The PDK used here is ASAP7 with modified .lib files: the timing, capacitance and power values were changed, while the .lef, .gds and wire RC files are unchanged. All results below are for the modified .lib, and differ from what the original PDK gives.

### src/rtl/score_scan_ctrl_if.sv
// Bus between the score sequencer and its client: load request, score value,
// busy status and the shared segment-decoder / anode drive.
interface score_scan_ctrl_if #(
    parameter int unsigned NUM_DIGITS = 4,
    parameter int unsigned BIN_W      = 14
);
    logic [BIN_W-1:0]      value_in;
    logic                  load;
    logic                  busy;
    logic [3:0]            digit_code;
    logic [NUM_DIGITS-1:0] an;

    modport master (
        output value_in,
        output load,
        input  busy,
        input  digit_code,
        input  an
    );

    modport slave (
        input  value_in,
        input  load,
        output busy,
        output digit_code,
        output an
    );
endinterface

### src/rtl/score_scan_ctrl.sv
// Score display sequencer: multi-cycle binary-to-BCD conversion into a display
// register, plus digit scanning with leading-zero blanking for a 7-segment mux.
module score_scan_ctrl #(
    parameter int unsigned NUM_DIGITS = 4,
    parameter int unsigned BIN_W      = 14,
    parameter int unsigned SCAN_DIV   = 100000
) (
    input  logic               clk,
    input  logic               reset,
    score_scan_ctrl_if.slave   bus
);

    function automatic int unsigned pow10(input int unsigned n);
        int unsigned p;
        p = 1;
        for (int unsigned i = 0; i < n; i++) p = p * 10;
        return p;
    endfunction

    localparam int unsigned BCD_W   = 4 * NUM_DIGITS;
    localparam int unsigned CNT_W   = $clog2(BIN_W + 1);
    localparam int unsigned PRE_W   = (SCAN_DIV > 1) ? $clog2(SCAN_DIV) : 1;
    localparam int unsigned IDX_W   = (NUM_DIGITS > 1) ? $clog2(NUM_DIGITS) : 1;
    localparam int unsigned MAX_VAL = pow10(NUM_DIGITS) - 1;

    typedef enum logic [1:0] {
        IDLE   = 2'd0,
        SHIFT  = 2'd1,
        COMMIT = 2'd2
    } state_t;

    state_t               r_state;
    state_t               w_state_nxt;
    logic [BIN_W-1:0]     r_bin;
    logic [BCD_W-1:0]     r_bcd;
    logic [BCD_W-1:0]     r_disp;
    logic [CNT_W-1:0]     r_iter;
    logic [PRE_W-1:0]     r_presc;
    logic [IDX_W-1:0]     r_idx;

    logic [BIN_W-1:0]     w_cap;
    logic [BCD_W-1:0]     w_bcd_adj;
    logic [BCD_W-1:0]     w_shifted;
    logic [NUM_DIGITS-1:0] w_onehot;
    logic                 w_blank;
    logic                 w_busy;
    logic [3:0]           w_digit;
    logic [NUM_DIGITS-1:0] w_an;

    // FSM state register
    always_ff @(posedge clk) begin
        if (reset) r_state <= IDLE;
        else       r_state <= w_state_nxt;
    end

    // FSM next-state logic
    always_comb begin
        w_state_nxt = r_state;
        case (r_state)
            IDLE:    if (bus.load) w_state_nxt = SHIFT;
            SHIFT:   if (r_iter == CNT_W'(1)) w_state_nxt = COMMIT;
            COMMIT:  w_state_nxt = IDLE;
            default: w_state_nxt = IDLE;
        endcase
    end

    // FSM outputs
    always_comb begin
        w_busy = 1'b0;
        if (r_state != IDLE) w_busy = 1'b1;
    end

    // Out-of-range scores clamp to the largest displayable value
    always_comb begin
        w_cap = bus.value_in;
        if (32'(bus.value_in) > MAX_VAL) w_cap = BIN_W'(MAX_VAL);
    end

    always_comb begin
        w_bcd_adj = r_bcd;
        for (int unsigned d = 0; d < NUM_DIGITS; d++) begin
            if (r_bcd[d*4 +: 4] >= 4'd5) w_bcd_adj[d*4 +: 4] = r_bcd[d*4 +: 4] + 4'd3;
        end
    end

    // Conversion datapath and display register
    always_ff @(posedge clk) begin
        if (reset) begin
            r_bin  <= '0;
            r_bcd  <= '0;
            r_iter <= '0;
            r_disp <= '0;
        end else begin
            case (r_state)
                IDLE: begin
                    if (bus.load) begin
                        r_bin  <= w_cap;
                        r_bcd  <= '0;
                        r_iter <= CNT_W'(BIN_W);
                    end
                end
                SHIFT: begin
                    {r_bcd, r_bin} <= {w_bcd_adj[BCD_W-2:0], r_bin, 1'b0};
                    r_iter         <= r_iter - CNT_W'(1);
                end
                COMMIT:  r_disp <= r_bcd;
                default: ;
            endcase
        end
    end

    // Free-running scan prescaler and digit index
    always_ff @(posedge clk) begin
        if (reset) begin
            r_presc <= '0;
            r_idx   <= '0;
        end else if (r_presc == PRE_W'(SCAN_DIV - 1)) begin
            r_presc <= '0;
            if (r_idx == IDX_W'(NUM_DIGITS - 1)) r_idx <= '0;
            else                                 r_idx <= r_idx + IDX_W'(1);
        end else begin
            r_presc <= r_presc + PRE_W'(1);
        end
    end

    // Digit select and blanking: a digit is dark when it and all above it are zero
    always_comb begin
        w_shifted = r_disp >> {r_idx, 2'b00};
        w_onehot  = NUM_DIGITS'(1) << r_idx;
        w_blank   = (r_idx != '0) && (w_shifted == '0);
        w_digit   = w_shifted[3:0];
        w_an      = w_blank ? '1 : ~w_onehot;
    end

    assign bus.busy       = w_busy;
    assign bus.digit_code = w_digit;
    assign bus.an         = w_an;

endmodule

### src/flat_wrapper.sv
// flat-port wrapper written by rule: the top's interface ports become plain ports
module score_scan_ctrl_flat 
#(
    parameter int unsigned NUM_DIGITS = 4,
    parameter int unsigned BIN_W      = 14,
    parameter int unsigned SCAN_DIV   = 100000
)
  (clk, reset, bus_value_in, bus_load, bus_busy, bus_digit_code, bus_an);
  score_scan_ctrl_if #(.NUM_DIGITS(NUM_DIGITS), .BIN_W(BIN_W)) bus_i ();
  input  logic clk;
  input  logic reset;
  input wire logic [$bits(bus_i.value_in)-1:0] bus_value_in;
  input wire logic [$bits(bus_i.load)-1:0] bus_load;
  output wire logic [$bits(bus_i.busy)-1:0] bus_busy;
  output wire logic [$bits(bus_i.digit_code)-1:0] bus_digit_code;
  output wire logic [$bits(bus_i.an)-1:0] bus_an;
  assign bus_i.value_in = bus_value_in;
  assign bus_i.load = bus_load;
  assign bus_busy = bus_i.busy;
  assign bus_digit_code = bus_i.digit_code;
  assign bus_an = bus_i.an;
  score_scan_ctrl #(.NUM_DIGITS(NUM_DIGITS), .BIN_W(BIN_W), .SCAN_DIV(SCAN_DIV)) u_core (.clk(clk), .reset(reset), .bus(bus_i));
endmodule
### config.mk
export PLATFORM = asap7
export DESIGN_NAME = score_scan_ctrl_flat
export DESIGN_NICKNAME = d
export VERILOG_FILES = /design/src/rtl/score_scan_ctrl_if.sv /design/src/rtl/score_scan_ctrl.sv /design/src/flat_wrapper.sv
export SDC_FILE = /design/constraint.sdc
export NUM_CORES = 1
export LEC_CHECK = 0
export BC_NLDM_LIB_FILES = /design/modified/asap7sc7p5t_AO_RVT_FF_nldm_211120.lib /design/modified/asap7sc7p5t_INVBUF_RVT_FF_nldm_220122.lib /design/modified/asap7sc7p5t_OA_RVT_FF_nldm_211120.lib /design/modified/asap7sc7p5t_SIMPLE_RVT_FF_nldm_211120.lib /design/modified/asap7sc7p5t_SEQ_RVT_FF_nldm_220123.lib
export BUFFER_PORTS_ARGS = -buffer_cell BUFx2_ASAP7_75t_R
export CORE_ASPECT_RATIO = 0.8
export CORE_UTILIZATION = 40
export CORNER = BC
export CTS_CLUSTER_SIZE = 12
export DETAILED_ROUTE_END_ITERATION = 8
export HOLD_SLACK_MARGIN = 2.0
export PLACE_DENSITY = 0.61
export SLEW_MARGIN = 30
export SYNTH_ARGS = -nofsm -noshare
export SYNTH_HDL_FRONTEND = slang
export SYNTH_SLANG_ARGS = --single-unit
export TNS_END_PERCENT = 100
### constraint.sdc
# times in ps, capacitances in fF
create_clock -name clk -period 900 [get_ports clk]
set_input_delay 45 -clock clk [delete_from_list [all_inputs] [get_ports clk]]
set_output_delay 45 -clock clk [all_outputs]
set_load 1 [all_outputs]
### asap7_excerpts/config.mk
# From asap7/config.mk (excerpt)
# The design's config.mk overrides what is set with ?=.
export DONT_USE_CELLS          = *x1p*_ASAP7* *xp*_ASAP7*
export DONT_USE_CELLS          += SDF* ICG*
export PLACE_DENSITY ?= 0.60
export MIN_ROUTING_LAYER       ?= M2
export MIN_CLK_ROUTING_LAYER   ?= M4
export MAX_ROUTING_LAYER       ?= M7
### asap7_excerpts/tech.lef
# From asap7/lef/asap7_tech_1x_201209.lef (excerpt)
LAYER M2
  TYPE ROUTING ;
  DIRECTION HORIZONTAL ;
  WIDTH 0.018 ;
  PITCH 0.045 0.036 ;
END M2
LAYER M3
  TYPE ROUTING ;
  DIRECTION VERTICAL ;
  PITCH 0.036 ;
  WIDTH 0.018 ;
END M3
LAYER M4
  TYPE ROUTING ;
  DIRECTION HORIZONTAL ;
  PITCH 0.048 ;
  WIDTH 0.024 ;
END M4
LAYER M5
  TYPE ROUTING ;
  DIRECTION VERTICAL ;
  PITCH 0.048 ;
  WIDTH 0.024 ;
END M5
LAYER M6
  TYPE ROUTING ;
  DIRECTION HORIZONTAL ;
  PITCH 0.064 ;
  WIDTH 0.032 ;
END M6
LAYER M7
  TYPE ROUTING ;
  DIRECTION VERTICAL ;
  PITCH 0.064 ;
  WIDTH 0.032 ;
  TYPE ROUTING ;
  DIRECTION VERTICAL ;
END M7
# From asap7/lef/asap7sc7p5t_28_R_1x_220121a.lef (excerpt)
SITE asap7sc7p5t
  CLASS CORE ;
  SIZE 0.054 BY 0.270 ;
END asap7sc7p5t
### asap7_excerpts/setRC.tcl
# From asap7/setRC.tcl (excerpt)
# kohm/um and fF/um, for estimates until the routed wires are extracted.
set_layer_rc -layer M2 -resistance 4.62311E-02 -capacitance 1.84542E-01
set_layer_rc -layer M3 -resistance 3.63251E-02 -capacitance 1.53955E-01
set_layer_rc -layer M4 -resistance 2.03083E-02 -capacitance 1.89434E-01
set_layer_rc -layer M5 -resistance 1.93005E-02 -capacitance 1.71593E-01
set_layer_rc -layer M6 -resistance 1.18619E-02 -capacitance 1.76146E-01
set_layer_rc -layer M7 -resistance 1.25311E-02 -capacitance 1.47030E-01
set_wire_rc -signal -resistance 3.23151E-02 -capacitance 1.73323E-01
set_wire_rc -clock -resistance 5.13971E-02 -capacitance 1.44549E-01
### asap7_excerpts/modified/cells.lib
/* modified .lib: these are not the original PDK's values */
/* Excerpt of the modified library that the flow read. Cells: for some kinds of gate, the type with
   the most instances after synthesis (run 1). Some cells of the worst setup path after layout (run
   1) are included. Delay tables are given for some arcs of that path, cut to the rows and columns
   near its slews and loads. The other tables are samples, cut to their first index points. All
   files have the units and conditions of the first. Other cells, attributes and tables are omitted.
   */
/* /design/modified/asap7sc7p5t_AO_RVT_FF_nldm_211120.lib (modified) */
library (asap7sc7p5t_AO_RVT_FF_nldm_211120) {
  delay_model : table_lookup;
  capacitive_load_unit (1,ff);
  leakage_power_unit : "1pW";
  time_unit : "1ps";
  voltage_unit : "1V";
  nom_voltage : 0.77;
  lu_table_template (delay_template_7x7_x1) {
    variable_1 : input_net_transition;
    variable_2 : total_output_net_capacitance;
  }
  cell (AO211x2_ASAP7_75t_R) {
    area : 0.23328;
    pin (Y) {
      direction : output;
      function : "(A1 * A2) + (B) + (C)";
      timing () {
        related_pin : "A2";
        timing_sense : positive_unate;
        timing_type : combinational;
        cell_rise (delay_template_7x7_x1) {
          index_1 ("80, 160, 320");
          index_2 ("1.44, 2.88");
          values ( \
            "38.4429, 41.908", \
            "47.8624, 51.4522", \
            "61.6178, 65.5052" \
          );
        }
      }
    }
    pin (A1) {
      direction : input;
      capacitance : 1.19885;
    }
    pin (A2) {
      direction : input;
      capacitance : 1.13602;
    }
    pin (B) {
      direction : input;
      capacitance : 1.08454;
    }
    pin (C) {
      direction : input;
      capacitance : 1.13288;
    }
  }
  cell (AO21x1_ASAP7_75t_R) {
    area : 0.08748;
    leakage_power () {
      value : 130.404;
    }
    pin (Y) {
      direction : output;
      function : "(A1 * A2) + (B)";
    }
    pin (A1) {
      direction : input;
      capacitance : 0.74401;
    }
    pin (A2) {
      direction : input;
      capacitance : 0.761008;
    }
    pin (B) {
      direction : input;
      capacitance : 0.761356;
    }
  }
}
/* /design/modified/asap7sc7p5t_INVBUF_RVT_FF_nldm_220122.lib (modified) */
library (asap7sc7p5t_INVBUF_RVT_FF_nldm_211120) {
  lu_table_template (delay_template_7x7_x1) {
    variable_1 : input_net_transition;
    variable_2 : total_output_net_capacitance;
  }
  cell (BUFx2_ASAP7_75t_R) {
    area : 0.0729;
    leakage_power () {
      value : 89.588;
    }
    pin (Y) {
      direction : output;
      function : "A";
      timing () {
        related_pin : "A";
        timing_sense : positive_unate;
        timing_type : combinational;
        cell_rise (delay_template_7x7_x1) {
          index_1 ("10, 20");
          index_2 ("1.44, 2.88");
          values ( \
            "24.2937, 28.1924", \
            "28.912, 32.7863" \
          );
        }
      }
    }
    pin (A) {
      direction : input;
      capacitance : 0.859793;
    }
  }
  cell (INVx1_ASAP7_75t_R) {
    area : 0.04374;
    leakage_power () {
      value : 30.0069;
    }
    pin (Y) {
      direction : output;
      function : "!A";
      timing () {
        related_pin : "A";
        timing_sense : negative_unate;
        timing_type : combinational;
        cell_rise (delay_template_7x7_x1) {
          index_1 ("80, 160, 320");
          index_2 ("11.52, 23.04");
          values ( \
            "56.7088, 85.4634", \
            "76.567, 111.735", \
            "104.206, 151.057" \
          );
        }
      }
    }
    pin (A) {
      direction : input;
      capacitance : 0.923017;
    }
  }
}
/* /design/modified/asap7sc7p5t_OA_RVT_FF_nldm_211120.lib (modified) */
library (asap7sc7p5t_OA_RVT_FF_nldm_211120) {
  lu_table_template (delay_template_7x7_x1) {
    variable_1 : input_net_transition;
    variable_2 : total_output_net_capacitance;
  }
  power_lut_template (power_template_7x7_x1) {
    variable_1 : input_transition_time;
    variable_2 : total_output_net_capacitance;
  }
  cell (OA211x2_ASAP7_75t_R) {
    area : 0.11664;
    leakage_power () {
      value : 164.805;
    }
    pin (Y) {
      direction : output;
      function : "(A1 * B * C) + (A2 * B * C)";
      timing () {
        related_pin : "A1";
        timing_sense : positive_unate;
        timing_type : combinational;
        cell_rise (delay_template_7x7_x1) {
          index_1 ("5, 10");
          index_2 ("1.44, 2.88, 5.76");
          values ( \
            "21.4885, 24.6903, 29.9784", \
            "23.0644, 26.1599, 31.4735" \
          );
        }
      }
      internal_power () {
        related_pin : "C";
        when : "(!A1 * A2 * B)";
        rise_power (power_template_7x7_x1) {
          index_1 ("5, 10, 20");
          index_2 ("1.44, 2.88, 5.76");
          values ( \
            "0.328945, 0.337544, 0.350779", \
            "0.325894, 0.334202, 0.347552", \
            "0.322108, 0.329127, 0.33322" \
          );
        }
      }
    }
    pin (A1) {
      direction : input;
      capacitance : 0.530343;
    }
    pin (A2) {
      direction : input;
      capacitance : 0.559011;
    }
    pin (B) {
      direction : input;
      capacitance : 0.428277;
    }
    pin (C) {
      direction : input;
      capacitance : 0.438316;
    }
  }
}
/* /design/modified/asap7sc7p5t_SIMPLE_RVT_FF_nldm_211120.lib (modified) */
library (asap7sc7p5t_SIMPLE_RVT_FF_nldm_250407) {
  lu_table_template (delay_template_7x7) {
    variable_1 : input_net_transition;
    variable_2 : total_output_net_capacitance;
  }
  power_lut_template (power_template_7x7) {
    variable_1 : input_transition_time;
    variable_2 : total_output_net_capacitance;
  }
  cell (AND2x2_ASAP7_75t_R) {
    area : 0.08748;
    cell_leakage_power : 169.071;
    leakage_power () {
      value : 169.071;
    }
    pin (Y) {
      direction : output;
      function : "(A * B)";
    }
    pin (A) {
      direction : input;
      capacitance : 0.831325;
    }
    pin (B) {
      direction : input;
      capacitance : 0.848206;
    }
  }
  cell (AND4x1_ASAP7_75t_R) {
    area : 0.10206;
    pin (Y) {
      direction : output;
      function : "(A * B * C * D)";
      timing () {
        related_pin : "D";
        timing_sense : positive_unate;
        timing_type : combinational;
        cell_rise (delay_template_7x7) {
          index_1 ("5, 10, 20");
          index_2 ("2.88, 5.76");
          values ( \
            "33.075, 42.5614", \
            "33.7395, 43.2296", \
            "34.9102, 44.4046" \
          );
        }
      }
    }
    pin (A) {
      direction : input;
      capacitance : 0.966657;
    }
    pin (B) {
      direction : input;
      capacitance : 0.902373;
    }
    pin (C) {
      direction : input;
      capacitance : 0.899803;
    }
    pin (D) {
      direction : input;
      capacitance : 0.926182;
    }
  }
  cell (NAND2x1_ASAP7_75t_R) {
    area : 0.08748;
    cell_leakage_power : 134.362;
    leakage_power () {
      value : 134.362;
    }
    pin (Y) {
      direction : output;
      function : "(!A) + (!B)";
      timing () {
        related_pin : "A";
        timing_sense : negative_unate;
        timing_type : combinational;
        cell_rise (delay_template_7x7) {
          index_1 ("5, 10, 20");
          index_2 ("0.72, 1.44");
          values ( \
            "10.7794, 13.5625", \
            "13.0576, 15.8574", \
            "17.0891, 20.4204" \
          );
        }
      }
      internal_power () {
        related_pin : "B";
        rise_power (power_template_7x7) {
          index_1 ("5, 10, 20");
          index_2 ("0.72, 1.44, 2.88");
          values ( \
            "0.33151, 0.362447, 0.390755", \
            "0.302356, 0.329198, 0.360419", \
            "0.29205, 0.308108, 0.32965" \
          );
        }
      }
    }
    pin (A) {
      direction : input;
      capacitance : 1.55373;
    }
    pin (B) {
      direction : input;
      capacitance : 1.55599;
    }
  }
  cell (NOR3x1_ASAP7_75t_R) {
    area : 0.16038;
    cell_leakage_power : 72.7301;
    leakage_power () {
      value : 72.7301;
    }
    pin (Y) {
      direction : output;
      function : "(!A * !B * !C)";
      timing () {
        related_pin : "A";
        timing_sense : negative_unate;
        timing_type : combinational;
        cell_rise (delay_template_7x7) {
          index_1 ("5, 10, 20");
          index_2 ("0.72, 1.44, 2.88");
          values ( \
            "9.62718, 12.5892, 18.2836", \
            "11.5824, 14.5841, 20.2945", \
            "14.0527, 18.0041, 24.5525" \
          );
        }
      }
    }
    pin (A) {
      direction : input;
      capacitance : 1.59311;
    }
    pin (B) {
      direction : input;
      capacitance : 1.5501;
    }
    pin (C) {
      direction : input;
      capacitance : 1.50649;
    }
  }
  cell (OR3x1_ASAP7_75t_R) {
    area : 0.08748;
    cell_leakage_power : 121.587;
    leakage_power () {
      value : 121.587;
    }
    pin (Y) {
      direction : output;
      function : "(A) + (B) + (C)";
      timing () {
        related_pin : "A";
        timing_sense : positive_unate;
        timing_type : combinational;
        cell_rise (delay_template_7x7) {
          index_1 ("5, 10, 20");
          index_2 ("0.72, 1.44, 2.88");
          values ( \
            "15.0782, 18.2198, 24.1084", \
            "17.2022, 20.3479, 26.2477", \
            "20.1035, 23.2945, 29.2751" \
          );
        }
      }
    }
    pin (A) {
      direction : input;
      capacitance : 0.764823;
    }
    pin (B) {
      direction : input;
      capacitance : 0.717429;
    }
    pin (C) {
      direction : input;
      capacitance : 0.756134;
    }
  }
  cell (XNOR2x2_ASAP7_75t_R) {
    area : 0.16038;
    cell_leakage_power : 202.218;
    leakage_power () {
      value : 202.218;
    }
    pin (Y) {
      direction : output;
      function : "(A * B) + (!A * !B)";
      timing () {
        related_pin : "A";
        timing_sense : non_unate;
        timing_type : combinational;
        cell_rise (delay_template_7x7) {
          index_1 ("5, 10");
          index_2 ("1.44, 2.88");
          values ( \
            "20.9427, 23.2327", \
            "22.1096, 24.4051" \
          );
        }
      }
    }
    pin (A) {
      direction : input;
      capacitance : 1.60172;
    }
    pin (B) {
      direction : input;
      capacitance : 1.50122;
    }
  }
}
/* /design/modified/asap7sc7p5t_SEQ_RVT_FF_nldm_220123.lib (modified) */
library (asap7sc7p5t_SEQ_RVT_FF_nldm_220123) {
  lu_table_template (delay_template_7x7) {
    variable_1 : input_net_transition;
    variable_2 : total_output_net_capacitance;
  }
  power_lut_template (passive_power_template_7x1) {
    variable_1 : input_transition_time;
  }
  cell (DFFHQNx1_ASAP7_75t_R) {
    area : 0.2916;
    leakage_power () {
      value : 210.977;
    }
    pin (QN) {
      direction : output;
      function : "IQN";
      timing () {
        related_pin : "CLK";
        timing_sense : non_unate;
        timing_type : rising_edge;
        cell_fall (delay_template_7x7) {
          index_1 ("20, 40");
          index_2 ("5.76, 11.52, 23.04");
          values ( \
            "77.6269, 98.6332, 137.321", \
            "83.1928, 104.184, 142.89" \
          );
        }
      }
    }
    pin (CLK) {
      direction : input;
      capacitance : 0.584651;
      internal_power () {
        when : "(!D * !QN)";
        fall_power (passive_power_template_7x1) {
          index_1 ("5, 10, 20");
          values ( \
            "1.30659, 1.29604, 1.28666" \
          );
        }
      }
    }
    pin (D) {
      direction : input;
      capacitance : 0.695912;
    }
    ff (IQN,IQNN) {
      clocked_on : "CLK";
      next_state : "!D";
    }
  }
}
# results with the modified .lib
=== After elaboration in Yosys (flattened, before gate mapping) ===
Index checks and enable logic that the tools add are counted.

* Bits in registers: 71
* Output and inout port bits: 9
* Input bits: 17

* Multiplexer cells: 17
* Order comparisons: 5
* Equality and inequality tests: 7
* Shifts and indexed selects: 2
* $add $sub $neg: 7
* Reduce and logical (&&, ||, !) cells: 9
* Bitwise operators: 1

{| class="wikitable"
|+ Operators by type and width
! cell !! count
|-
| $pmux W16 S2 || 1
|-
| $mux W14 || 2
|-
| $pmux W14 S2 || 1
|-
| $mux W4 || 5
|-
| $add A17 B1 Y17 const B || 1
|-
| $eq A17 B17 Y1 const B || 1
|-
| $ge A4 B3 Y1 const B || 4
|-
| $logic_not A16 Y1 || 1
|-
| $mux W16 || 1
|-
| $shr A16 B4 Y16 || 1
|-
| $gt A14 B14 Y1 const B || 1
|-
| $add A4 B2 Y4 const B || 3
|-
| $pmux W4 S2 || 1
|-
| $mux W2 || 3
|-
| $reduce_bool A2 Y1 || 3
|-
| $eq A2 B2 Y1 const B || 2
|-
| $eq A4 B1 Y1 const B || 1
|-
| $not A4 Y4 || 1
|-
| $pmux W2 S2 || 1
|-
| $reduce_and A2 Y1 || 2
|-
| $shl A1 B2 Y4 const A || 1
|-
| $sub A4 B1 Y4 const B || 1
|-
| $add A3 B2 Y3 const B || 1
|-
| $mux W3 || 1
|-
| other kinds (8) || 8
|}

=== Logic depth before layout (Yosys ltp) ===
Gate-level depths: netlist (run 1).

* Word-level depth: 4
* Depth in mapped cells: 6

=== Least setup slack after synthesis (run 1) ===
No wires, ideal clock.

* Kind: register to register
* Start point: register u_core.r_presc[0]
* End point: register u_core.r_presc[0]
* Arrival time: 283.7 ps
* Required time: 887.5 ps
* Path buffers: 2
* Clock period less this slack: 296.2 ps
* Stages on the path, launching flop included: 7
* Slack: 603.8 ps
* Cells stage by stage: DFFHQNx1 -> OR4x1 -> BUFx6f -> OR3x2 -> OA21x2 -> BUFx6f -> AND2x2

* Word-level cells in the longest chain between the ends: 2

{| class="wikitable"
|+ Ends and longest elaborated chain
! what !! RTL line !! source
|-
| from (decl) || score_scan_ctrl.sv:38 || <nowiki>logic [PRE_W-1:0] r_presc;</nowiki>
|-
| from (signal assigned) || score_scan_ctrl.sv:122 || <nowiki>r_presc <= r_presc + PRE_W'(1);</nowiki>
|-
| branches (longest 2 deep; another with $add A17 B1 Y17) || - ||
|}

Parallel ways; which one is timed is not known.
A chain may end at the register's enable or synchronous reset.

=== Worst setup path in the final report (run 1) ===
* Start point: register u_core.r_idx[1]
* End point: output bus_an[2]

* Word-level cells in the longest chain between the ends: 4

{| class="wikitable"
|+ Ends and longest elaborated chain
! what !! RTL line !! source
|-
| from (decl) || score_scan_ctrl.sv:39 || <nowiki>logic [IDX_W-1:0] r_idx;</nowiki>
|-
| from (signal assigned) || score_scan_ctrl.sv:120 || <nowiki>else r_idx <= r_idx + IDX_W'(1);</nowiki>
|-
| $shr A16 B4 Y16 || score_scan_ctrl.sv:128 || <nowiki>w_shifted = r_disp >> {r_idx, 2'b00};</nowiki>
|-
| $logic_not A16 Y1 || score_scan_ctrl.sv:130 || <nowiki>w_blank = (r_idx != '0) && (w_shifted == '0);</nowiki>
|-
| $logic_and A1 B1 Y1 || score_scan_ctrl.sv:130 ||
|-
| $mux W4 (*) || score_scan_ctrl.sv:132 || <nowiki>w_an = w_blank ? '1 : ~w_onehot;</nowiki>
|-
| to (decl) || flat_wrapper.sv:16 || <nowiki>output wire logic [$bits(bus_i.an)-1:0] bus_an;</nowiki>
|}

Every way passes the cells marked *; elsewhere a longest branch is shown, timed or not.

=== Use of the excerpt's cells after synthesis (run 1) ===
{| class="wikitable"
|+ Instances and area
! cell !! count !! area of all instances (µm²)
|-
| DFFHQNx1 || 71 || 20.704
|-
| NAND2x1 || 49 || 4.287
|-
| OA211x2 || 44 || 5.132
|-
| INVx1 || 43 || 1.881
|-
| AO21x1 || 24 || 2.100
|-
| BUFx2 || 20 || 1.458
|-
| AND2x2 || 14 || 1.225
|-
| AND4x1 || 10 || 1.021
|-
| OR3x1 || 10 || 0.875
|-
| AO211x2 || 8 || 1.866
|-
| XNOR2x2 || 4 || 0.642
|-
| NOR3x1 || 3 || 0.481
|-
| other types (19) || 101 || 11.839
|-
| all cells || 401 || 53.509
|}

=== Cell delays on the worst setup path of the routed design (run 1) ===
Extracted parasitics: loads include the wires, and delays are computed at the effective capacitance, not at the whole load.

* Kind: register to output
* Clock arrival at the launching flip-flop: 88.0 ps

{| class="wikitable"
|+ Arc by arc
! cell !! arc !! transitions !! wire delay to the input (ps) !! slew at the input (ps) !! load (fF) !! cell delay (ps) !! arrival at the output (ps)
|-
| DFFHQNx1 || CLK to QN || rise to fall || 0.0 || 29.4 || 13.64 || 107.6 || 195.7
|-
| INVx1 || A to Y || fall to rise || 1.2 || 111.9 || 13.94 || 70.3 || 267.2
|-
| AO211x2 || A2 to Y || rise to rise || 2.3 || 100.7 || 2.72 || 43.9 || 313.4
|-
| AND4x1 || D to Y || rise to rise || 0.1 || 17.5 || 3.92 || 37.8 || 351.3
|-
| AO31x2 || A1 to Y || rise to rise || 0.5 || 33.8 || 0.89 || 25.0 || 376.9
|-
| BUFx2 || A to Y || rise to rise || 0.1 || 11.2 || 1.18 || 24.1 || 401.0
|}

* Arrival time: 401.1 ps
* Required time: 855.0 ps
* Slack: 453.9 ps

# results with the modified .lib
==> results of run 1 <==
==> final cells by class <==
| type | instances | share of cell area |
|---|---|---|
| clock buffer | 15 | 0.0256 |
| tap | 76 | 0.0381 |
| inverter | 43 | 0.0324 |
| timing repair buffer | 38 | 0.0479 |
| multi-input combinational | 264 | 0.500 |
| sequential | 71 | 0.356 |
==> layout by cell type (no fill, tap or decap), drive strengths merged <==
cell / count
AND2: 14
AND3: 13
AND4: 10
AND5: 1
AO21: 24
AO211: 8
AO22: 2
AO221: 6
AO31: 4
AO32: 14
AOI211: 2
BUF: 53
DFFHQN: 71
INV: 43
NAND2: 49
NOR2: 3
NOR3: 3
OA21: 15
OA211: 44
OA22: 1
OAI21: 13
OAI22: 3
OR2: 7
OR3: 11
OR4: 9
OR5: 2
XNOR2: 4
XOR2: 2
==> worst reg2reg max path, stage by stage (launching register included) <==
cell      delay [ps]
DFFHQNx1         138
INVx1             67
OAI21x1          104
AND2x2            54
AO221x1           31
==> worst paths after layout <==
path,from,to,slack (ps),depth (start not counted)
min reg2reg,u_core.r_bin[13]$_SDFFE_PP0P_,u_core.r_bcd[0]$_SDFFE_PP0P_,51,1
max reg2reg,u_core.r_state[0]$_SDFFE_PP0P_,u_core.r_bin[9]$_SDFFE_PP0P_,492,4
max,u_core.r_idx[1]$_SDFFE_PP0P_,bus_an[2],454,5
min,reset,u_core.r_idx[0]$_SDFFE_PP0P_,6,3
==> registers in the layout (all words and copies together) (netlist names) <==
signal	flops
u_core.r_idx	2
u_core.r_bin	14
u_core.r_state	2
u_core.r_presc	17
u_core.r_bcd	16
u_core.r_disp	16
u_core.r_iter	4
==> metal layers <==
| metal | vias to the layer above | global-route usage |
|---|---|---|
| M7 | - | 0 |
| M6 | 0 | 0 |
| M5 | 0 | 0.0228 |
| M4 | 32 | 0.0178 |
| M3 | 127 | 0.124 |
| M2 | 2006 | 0.147 |
| M1 | 1505 | - |
==> cells by family (layout without fill, tap and decap cells) <==
logic type,Yosys count,after routing,synth area share
AO/OA/AOI/OAI,136,136,0.314
AND/OR/NAND/NOR,122,122,0.211
flip-flops,71,71,0.387
buffers and inverters,66,96,0.0706
XOR/XNOR,6,6,0.0180
==> stage by stage <==
step / util / power [mW] / instance area [sq um] / std cells / setup slack, ps
6_report: 0.441 / 0.354 / 58.1 / 507 / 454
5_1_grt: 0.441 / 0.362 / 58.1 / 507 / 436
4_1_cts: 0.440 / 0.355 / 58.0 / 505 / 451
3_5_place_dp: 0.423 / 0.276 / 55.7 / 480 / 501
3_3_place_gp: 0.423 / 0.276 / 55.7 / 480 / 504
2_1_floorplan: - / 0.272 / 53.5 / 401 / 604
==> power by group through the flow <==
stage          Clock (mW)  Combinational, mW  Sequential (mW)
2_1_floorplan           0             0.0348            0.237
3_3_place_gp            0             0.0375            0.238
3_5_place_dp            0             0.0377            0.238
4_1_cts            0.0865             0.0389            0.230
5_1_grt            0.0907             0.0407            0.230
6_report           0.0854             0.0391            0.230
==> what timing repair did <==
action / in CTS / in global routing
endpoints found under the hold margin: 11 / 2
hold buffers: 10 / 2
setup endpoints to repair: 0 / 0
==> run metrics, run 1 <==
Internal Power=0.287 mW; WP data arrival=401 ps; Setup TNS=0 ps; Syn-to-layout area delta=8.58%; final hold viol count=0; Final setup viols=0; postcts setup bufs=0; Worst-path clk slew=29 ps; CTS resizes=0; maximum VDD drop=1.35 mV; Leak=52.9 nW; asr flop ratio synth=0; Worst EP required=855 ps; post-DR wirelength/cell=1.83 microns; layout cell share with drive strength beyond 1=0.357; area of the multi-input gates=29.0 sq um; post-synthesis sequential area ratio=0.387; Net Sw Frac=0.189; CP Launch Type=register; Mapped Area=53.5 sq um; top layer in use=M5; Ports=26; Antenna Cells=0; worst-path fanout max=13; max_cap viols=0; remaining global-route overflow=0; Slowest-stage cell, CP=DFFHQNx1; Post-synth top cells=DFFHQNx1 (71), NAND2x1 (49), OA211x2 (44), INVx1 (43), AO21x1 (24); Die ar.=184 sq um; Synth area leaders=DFFHQNx1 (39%), OA211x2 (9.6%), NAND2x1 (8.0%); M4 wire len=45 microns; worst path cell trace=INVx1 > AO211x2 > AND4x1 > AO31x2 > BUFx2; switching power total=0.0671 mW; Num Clock Sinks=71; # DRC=0; starting density of the core=0.406; Tot GR Track Use=0.0637; Post-Syn Nets=418; post-DP HPWL=640 microns; CP Class=register to primary output; antenna-violating nets left=0; Post-Syn Instances=401; Buf+Inv Stages, Crit Path=2; Tmin final=446 ps; clk buf depth=2; largest net degree at the start of global routing=45; sequential cell area=20.7 sq um; RSZ-0062 raised after global routing=false; root buf cell=BUFx4; vias per inst=7.24; Die Y=12.3 microns; CTS tree=built; M3 wire length=448 microns; Hold WS=5.90 ps; crit end category=primary output; Unique masters post-synth=31; crit share post-route=0.496; number of fill cells=616; Layout Skew=5.03 ps; H-tree level count=3; prevailing post-synth register cell=DFFHQNx1; Vias=3670; wl on M2=402 microns; number of global-route vias before repair=3432; top-count cell post-synth=DFFHQNx1; I/O Buffers=25; Post-Syn Area per Cell=0.133 sq um; clock network power share=0.241; TritonCTS buffer count=9; top cell type's share of synthesized area=0.387; yosys warns=1; Initial DRC Count=150; Slew Limit Fails=0; Power Dens Cells=6100 nW/um^2; drt total wl=927 microns; register bit count reported by yosys=71; Core Area=132 sq um; CP peak stage delay=108 ps; largest area contributor in the netlist=DFFHQNx1; Crit path max-delay family=flip-flops; Total Nets Final=444; drt pass-1 iters=3; Clk Latency, worst-skew pair=89 ps; Placer Congestion=0.540; FP Rows=38; Comb pwr share=0.110; status=finished clean; slew of the pin with the lowest slew margin=205 ps; worst hold path class=input port to register; Reg power frac=0.648; relative slew slack=0.360; fmax=2240 MHz; Die W=14.9 microns; first-pass GRT wire length=1.56 mm
Power figures use the tool's default switching activity.
==> run 2: changes to the inputs <==
clock period = 413 ps   (was 900 ps; I/O delays follow)
# results with the modified .lib
==> run metrics, run 2 (synthesis results as in run 1) <==
vias per inst=7.10 (-2.0%); status=finished clean; remaining global-route overflow=0 (unchanged); clk buf depth=2 (unchanged); worst-path fanout max=13 (unchanged); Internal Power=0.612 mW (+110%); commonest non-fill, non-tap cell in the layout=DFFHQNx1; I/O Buffers=25 (unchanged); post-DP HPWL=644 microns (+0.59%); max_cap viols=0 (unchanged); switching power total=0.162 mW (+140%); Vias=3839 (+4.6%); Net Sw Frac=0.209 (+0.0199); post-DR wirelength/cell=1.75 microns (-4.4%); Total Nets Final=477 (+7.4%); FP Rows=38 (unchanged); largest reg by FF count=u_core.r_presc; Worst EP required=392 ps (-463 ps); Syn-to-layout area delta=13.1%; Die ar.=184 sq um (unchanged); Tot GR Track Use=0.0658 (+0.00204); RSZ-0062 raised after global routing=false; # DRC=0 (unchanged); Placer Congestion=0.540 (about the same); Initial DRC Count=116 (-23%); Leak=54.6 nW (+3.1%); relative slew slack=0.469 (+0.109); biggest regs=u_core.r_presc (17), u_core.r_bcd (16), u_core.r_disp (16); fmax=2650 MHz; Power Dens Cells=12800 nW/um^2 (+110%); starting density of the core=0.406 (unchanged); HP Start=bus_value_in[11]; layout cell share with drive strength beyond 1=0.409 (+0.0513); H-tree level count=3 (unchanged); post-route cell area=60.5 sq um (+4.1%); max reg flops=17 (unchanged); Reg power frac=0.644 (-0.004); CP Launch Point=u_core.r_idx[1]$_SDFFE_PP0P_; largest net degree at the start of global routing=37 (-18%); TritonCTS buffer count=9 (unchanged); first-pass GRT wire length=1.60 mm (+2.6%); Final WS setup=36.1 ps (-418 ps); worst hold path class=input port to register; final hold viol count=0 (unchanged); Die W=14.9 microns (unchanged); Tmin final=377 ps; Num Clock Sinks=71 (unchanged); Ports=26 (unchanged); maximum VDD drop=2.74 mV (+100%); Worst-path clk slew=32 ps (+2 ps); Core Area=132 sq um (unchanged); CP Class=register to primary output; drt total wl=946 microns (+2.0%); root buf cell=BUFx4; crit share post-route=0.913; Die Y=12.3 microns (unchanged); worst reg2reg startpoint=u_core.r_presc[0]$_SDFF_PP0_; Hold WS=6.87 ps (+0.965 ps); Setup WS pre-CTS=85.1 ps (-416 ps); number of global-route vias before repair=3562 (+3.8%); Slew Limit Fails=0 (unchanged); clock network power share=0.229 (-0.012); drt pass-1 iters=4 (+1); Layout Skew=5.64 ps (+0.605 ps); CP Launch Type=register; Final setup viols=0 (unchanged); antenna-violating nets left=0 (unchanged); most frequent cells in the layout=DFFHQNx1 (70), BUFx2 (68), NAND2x1 (49); Clk Latency, worst-skew pair=91 ps (+3 ps); WP data arrival=356 ps (-45 ps); DP Area=56.0 sq um (+0.47%); slew of the pin with the lowest slew margin=170 ps (-34.8 ps); CTS tree=built; crit end category=primary output; Comb pwr share=0.127 (+0.017); Setup TNS=0 ps (unchanged); Antenna Cells=0 (unchanged)
[run 2: cell count changes in the layout (fill, tap and decap cells not counted)]
cell / change
BUFx2: +28
BUFx3: +3
BUFx5: -3
DFFHQNx1: -1
DFFHQNx2: +1
INVx1: -1
INVx2: +3
INVx3: +4
[run 2: path summary, 6_finish.rpt]
check,depth (start not counted),endpoint,slack [ps]
hold / removal,4,u_core.r_bin[11]$_SDFFE_PP0P_,7
setup / recovery,5,bus_an[1],36
hold reg to reg,1,u_core.r_bcd[0]$_SDFFE_PP0P_,55
setup reg to reg,4,u_core.r_presc[16]$_SDFF_PP0_,86
[run 2: per-layer routing]
| layer | vias to the layer above | wire [microns] | share of wire | track usage |
|---|---|---|---|---|
| M2 | 2075 | 419 | 0.44 | 0.155 |
| M6 | 0 | 0 | 0 | 0 |
| M7 | - | 0 | 0 | 0 |
| M5 | 0 | 32 | 0.034 | 0.0247 |
| M3 | 159 | 439 | 0.46 | 0.123 |
| M4 | 33 | 54 | 0.057 | 0.0204 |
| M1 | 1572 | - | - | - |
[run 2: critical path, stage by stage, from the launching register on]
cell and delay [ps]:
DFFHQNx2 99, INVx2 38, AO211x2 37, AND4x1 38
AO31x2 25, BUFx2 24
[run 2: timing repair]
item / CTS / global route
hold buffers: 42 / 0
gates resized for setup: 1 / 1
pin swaps: 0 / 0
endpoints found under the hold margin: 25 / 0
setup buffers: 0 / 0
setup endpoints to repair: 3 / 2
[run 2: stage by stage]
step	power [mW]	utilization	instances
finish	0.774	0.459	541
global route	0.790	0.459	541
CTS	0.777	0.459	541
detailed placement	0.601	0.425	483
global placement	0.601	0.425	483
floorplan	0.592	-	401
[run 2: final cells by class]
| type | count | area (sq um) |
|---|---|---|
| multi-input cells | 264 | 29.0 |
| clock inverters | 6 | 0.408 |
| well taps | 76 | 2.22 |
| repair buffers | 71 | 5.23 |
| inverters | 43 | 1.90 |
| flip-flops and latches | 71 | 20.7 |
| fillers | 664 | 71.4 |
| clock buffers | 10 | 0.991 |
[run 2: power by group through the flow]
stage	Clock, mW	Sequential [mW]	Combinational (mW)
6_report	0.177	0.499	0.0983
5_1_grt	0.188	0.500	0.102
4_1_cts	0.180	0.499	0.0980
3_5_place_dp	0	0.517	0.0845
3_3_place_gp	0	0.517	0.0844
2_1_floorplan	0	0.516	0.0758
==> run 3: changes to the inputs <==
CORE_UTILIZATION = 44   (was 40)
PLACE_DENSITY = 0.65   (was 0.61)
# results with the modified .lib
==> run metrics, run 3 (synthesis results as in run 1) <==
most frequent cells in the layout=DFFHQNx1 (70), BUFx2 (68), NAND2x1 (49); Num Clock Sinks=71 (unchanged); CTS tree=built; Hold Path Cell Cnt=5 (+1); H-tree level count=3 (unchanged); Initial DRC Count=122 (+5.2%); biggest regs=u_core.r_presc (17), u_core.r_bcd (16), u_core.r_disp (16); Die ar.=170 sq um (-7.8%); clk buf depth=2 (unchanged); crit share post-route=0.915 (+0.00205); Worst-path clk slew=31 ps (about the same); wl on M2=429 microns (+2.4%); WP data arrival=357 ps (about the same); Vias=3836 (-0.078%); post-DR wirelength/cell=1.76 microns (+0.43%); postcts setup bufs=0 (unchanged); M4 wire len=62 microns (+15%); starting density of the core=0.449 (+0.0433); TritonCTS buffer count=9 (unchanged); CP Launch Type=register; relative slew slack=0.467 (-0.00144); Total Nets Final=477 (unchanged); area of the multi-input gates=29.0 sq um (unchanged); sequential cell area=20.7 sq um (unchanged); crit end category=primary output; root buf cell=BUFx4; slack of the worst reg-to-reg path=86 ps (about the same); Slew Limit Fails=0 (unchanged); first-pass GRT wire length=1.59 mm (-0.38%); Die Y=11.9 microns (-3.9%); post-DP HPWL=651 microns (+1.1%); Tmin final=378 ps (+0.847 ps); RSZ-0062 raised after global routing=false; Setup WS pre-CTS=83.1 ps (-2.05 ps); M3 wire length=420 microns (-4.3%); Tot GR Track Use=0.0714 (+0.00564); Leak=54.7 nW (+0.32%); largest net degree at the start of global routing=29 (-22%); status=finished clean; number of fill cells=594 (-11%); Power Dens Cells=13000 nW/um^2 (+1.5%); Core Area=119 sq um (-9.6%); Antenna Cells=0 (unchanged); Worst EP required=392 ps (about the same); Crit Reg-Reg Endpoint=u_core.r_presc[16]$_SDFF_PP0_; commonest non-fill, non-tap cell in the layout=DFFHQNx1; Final WS setup=35.3 ps (-0.847 ps); CP Class=register to primary output; vias per inst=7.14 (+0.67%); Layout Skew=5.78 ps (+0.140 ps); largest reg by FF count=u_core.r_presc; Ports=26 (unchanged); maximum VDD drop=2.38 mV (-13%); Syn-to-layout area delta=13.1% (about the same); fmax=2650 MHz (-0.22%); drt total wl=943 microns (-0.32%); Final setup viols=0 (unchanged); drt pass-1 iters=3 (-1); worst reg2reg startpoint=u_core.r_presc[0]$_SDFF_PP0_; FP Rows=36 (-5.3%); number of global-route vias before repair=3688 (+3.5%); slew of the pin with the lowest slew margin=170 ps (+0.460 ps); max_cap viols=0 (unchanged); Die W=14.3 microns (-4.0%); worst-path fanout max=13 (unchanged); final hold viol count=0 (unchanged); # DRC=0 (unchanged); max reg flops=17 (unchanged); antenna-violating nets left=0 (unchanged); Placer Congestion=0.556 (+2.9%); Setup TNS=0 ps (unchanged); worst hold path class=input port to register; HP Start=bus_load; layout cell share with drive strength beyond 1=0.409 (unchanged); Hold Crit Endpoint=u_core.r_bin[7]$_SDFFE_PP0P_; I/O Buffers=25 (unchanged); Clk Latency, worst-skew pair=92 ps (about the same); worst reg2reg path depth=4 (unchanged); remaining global-route overflow=0 (unchanged)
[run 3: cell count changes in the layout (fill, tap and decap cells not counted)]
cell,previous run,this run
BUFx5,0,3
INVx3,4,1
[run 3: report_power, final]
part | internal (mW) | leakage (nW) | total (mW) | switching (mW)
logic | 0.0562 | 37.3 | 0.0983 | 0.0421
clock network | 0.0851 | 1.16 | 0.189 | 0.104
registers | 0.488 | 16.3 | 0.499 | 0.0100
[run 3: metrics by stage]
stage	instances	instance area, sq um	hold slack (ps)	util	total power, mW
after floorplan	401	53.5	13.4	-	0.592
after global placement	479	55.9	50.4	0.469	0.600
after detailed placement	479	55.9	51.1	0.469	0.601
after CTS	537	60.5	10.1	0.508	0.788
after global routing	537	60.5	11.1	0.508	0.800
final	537	60.5	13.0	0.508	0.786
[run 3: area by class of cell]
cell class / instances / area share
clock buffer: 13 / 0.0222
sequential: 71 / 0.342
inverter: 43 / 0.0313
clock inverter: 3 / 0.00313
multi-input combinational: 264 / 0.480
tap: 72 / 0.0347
timing repair buffer: 71 / 0.0865
[run 3: how the worst max path moves through the flow]
stage                                            start                       endpoint  slack [ps]  depth (start not counted)
after floorplan           u_core.r_presc[0]$_SDFF_PP0_   u_core.r_presc[0]$_SDFF_PP0_         117                          6
after global placement    u_core.r_presc[0]$_SDFF_PP0_  u_core.r_presc[16]$_SDFF_PP0_          89                          4
after detailed placement  u_core.r_presc[0]$_SDFF_PP0_  u_core.r_presc[13]$_SDFF_PP0_          83                          4
after CTS                 u_core.r_idx[1]$_SDFFE_PP0P_                      bus_an[2]          13                          5
after global routing      u_core.r_idx[1]$_SDFFE_PP0P_                      bus_an[2]          23                          5
final                     u_core.r_idx[1]$_SDFFE_PP0P_                      bus_an[1]          35                          5
[run 3: repair_timing]
action	in CTS	in global routing
resized for setup	1	1
endpoints found under the setup margin	3	1
hold buffers	42	0
endpoints found under the hold margin	23	0
[run 3: critical path: stages, from the launching register on]
cell      delay (ps)
DFFHQNx2          99
INVx2             39
AO211x2           37
AND4x1            38
AO31x2            25
BUFx2             24
[run 3: per-layer routing]
metal  part of all wire  global-route usage  vias to the layer above
M7                    0                   0                        -
M6                    0                   0                        0
M5                0.033              0.0251                        0
M4                0.066              0.0284                       34
M3                 0.45               0.131                      146
M2                 0.45               0.166                     2084
M1                    -                   -                     1572
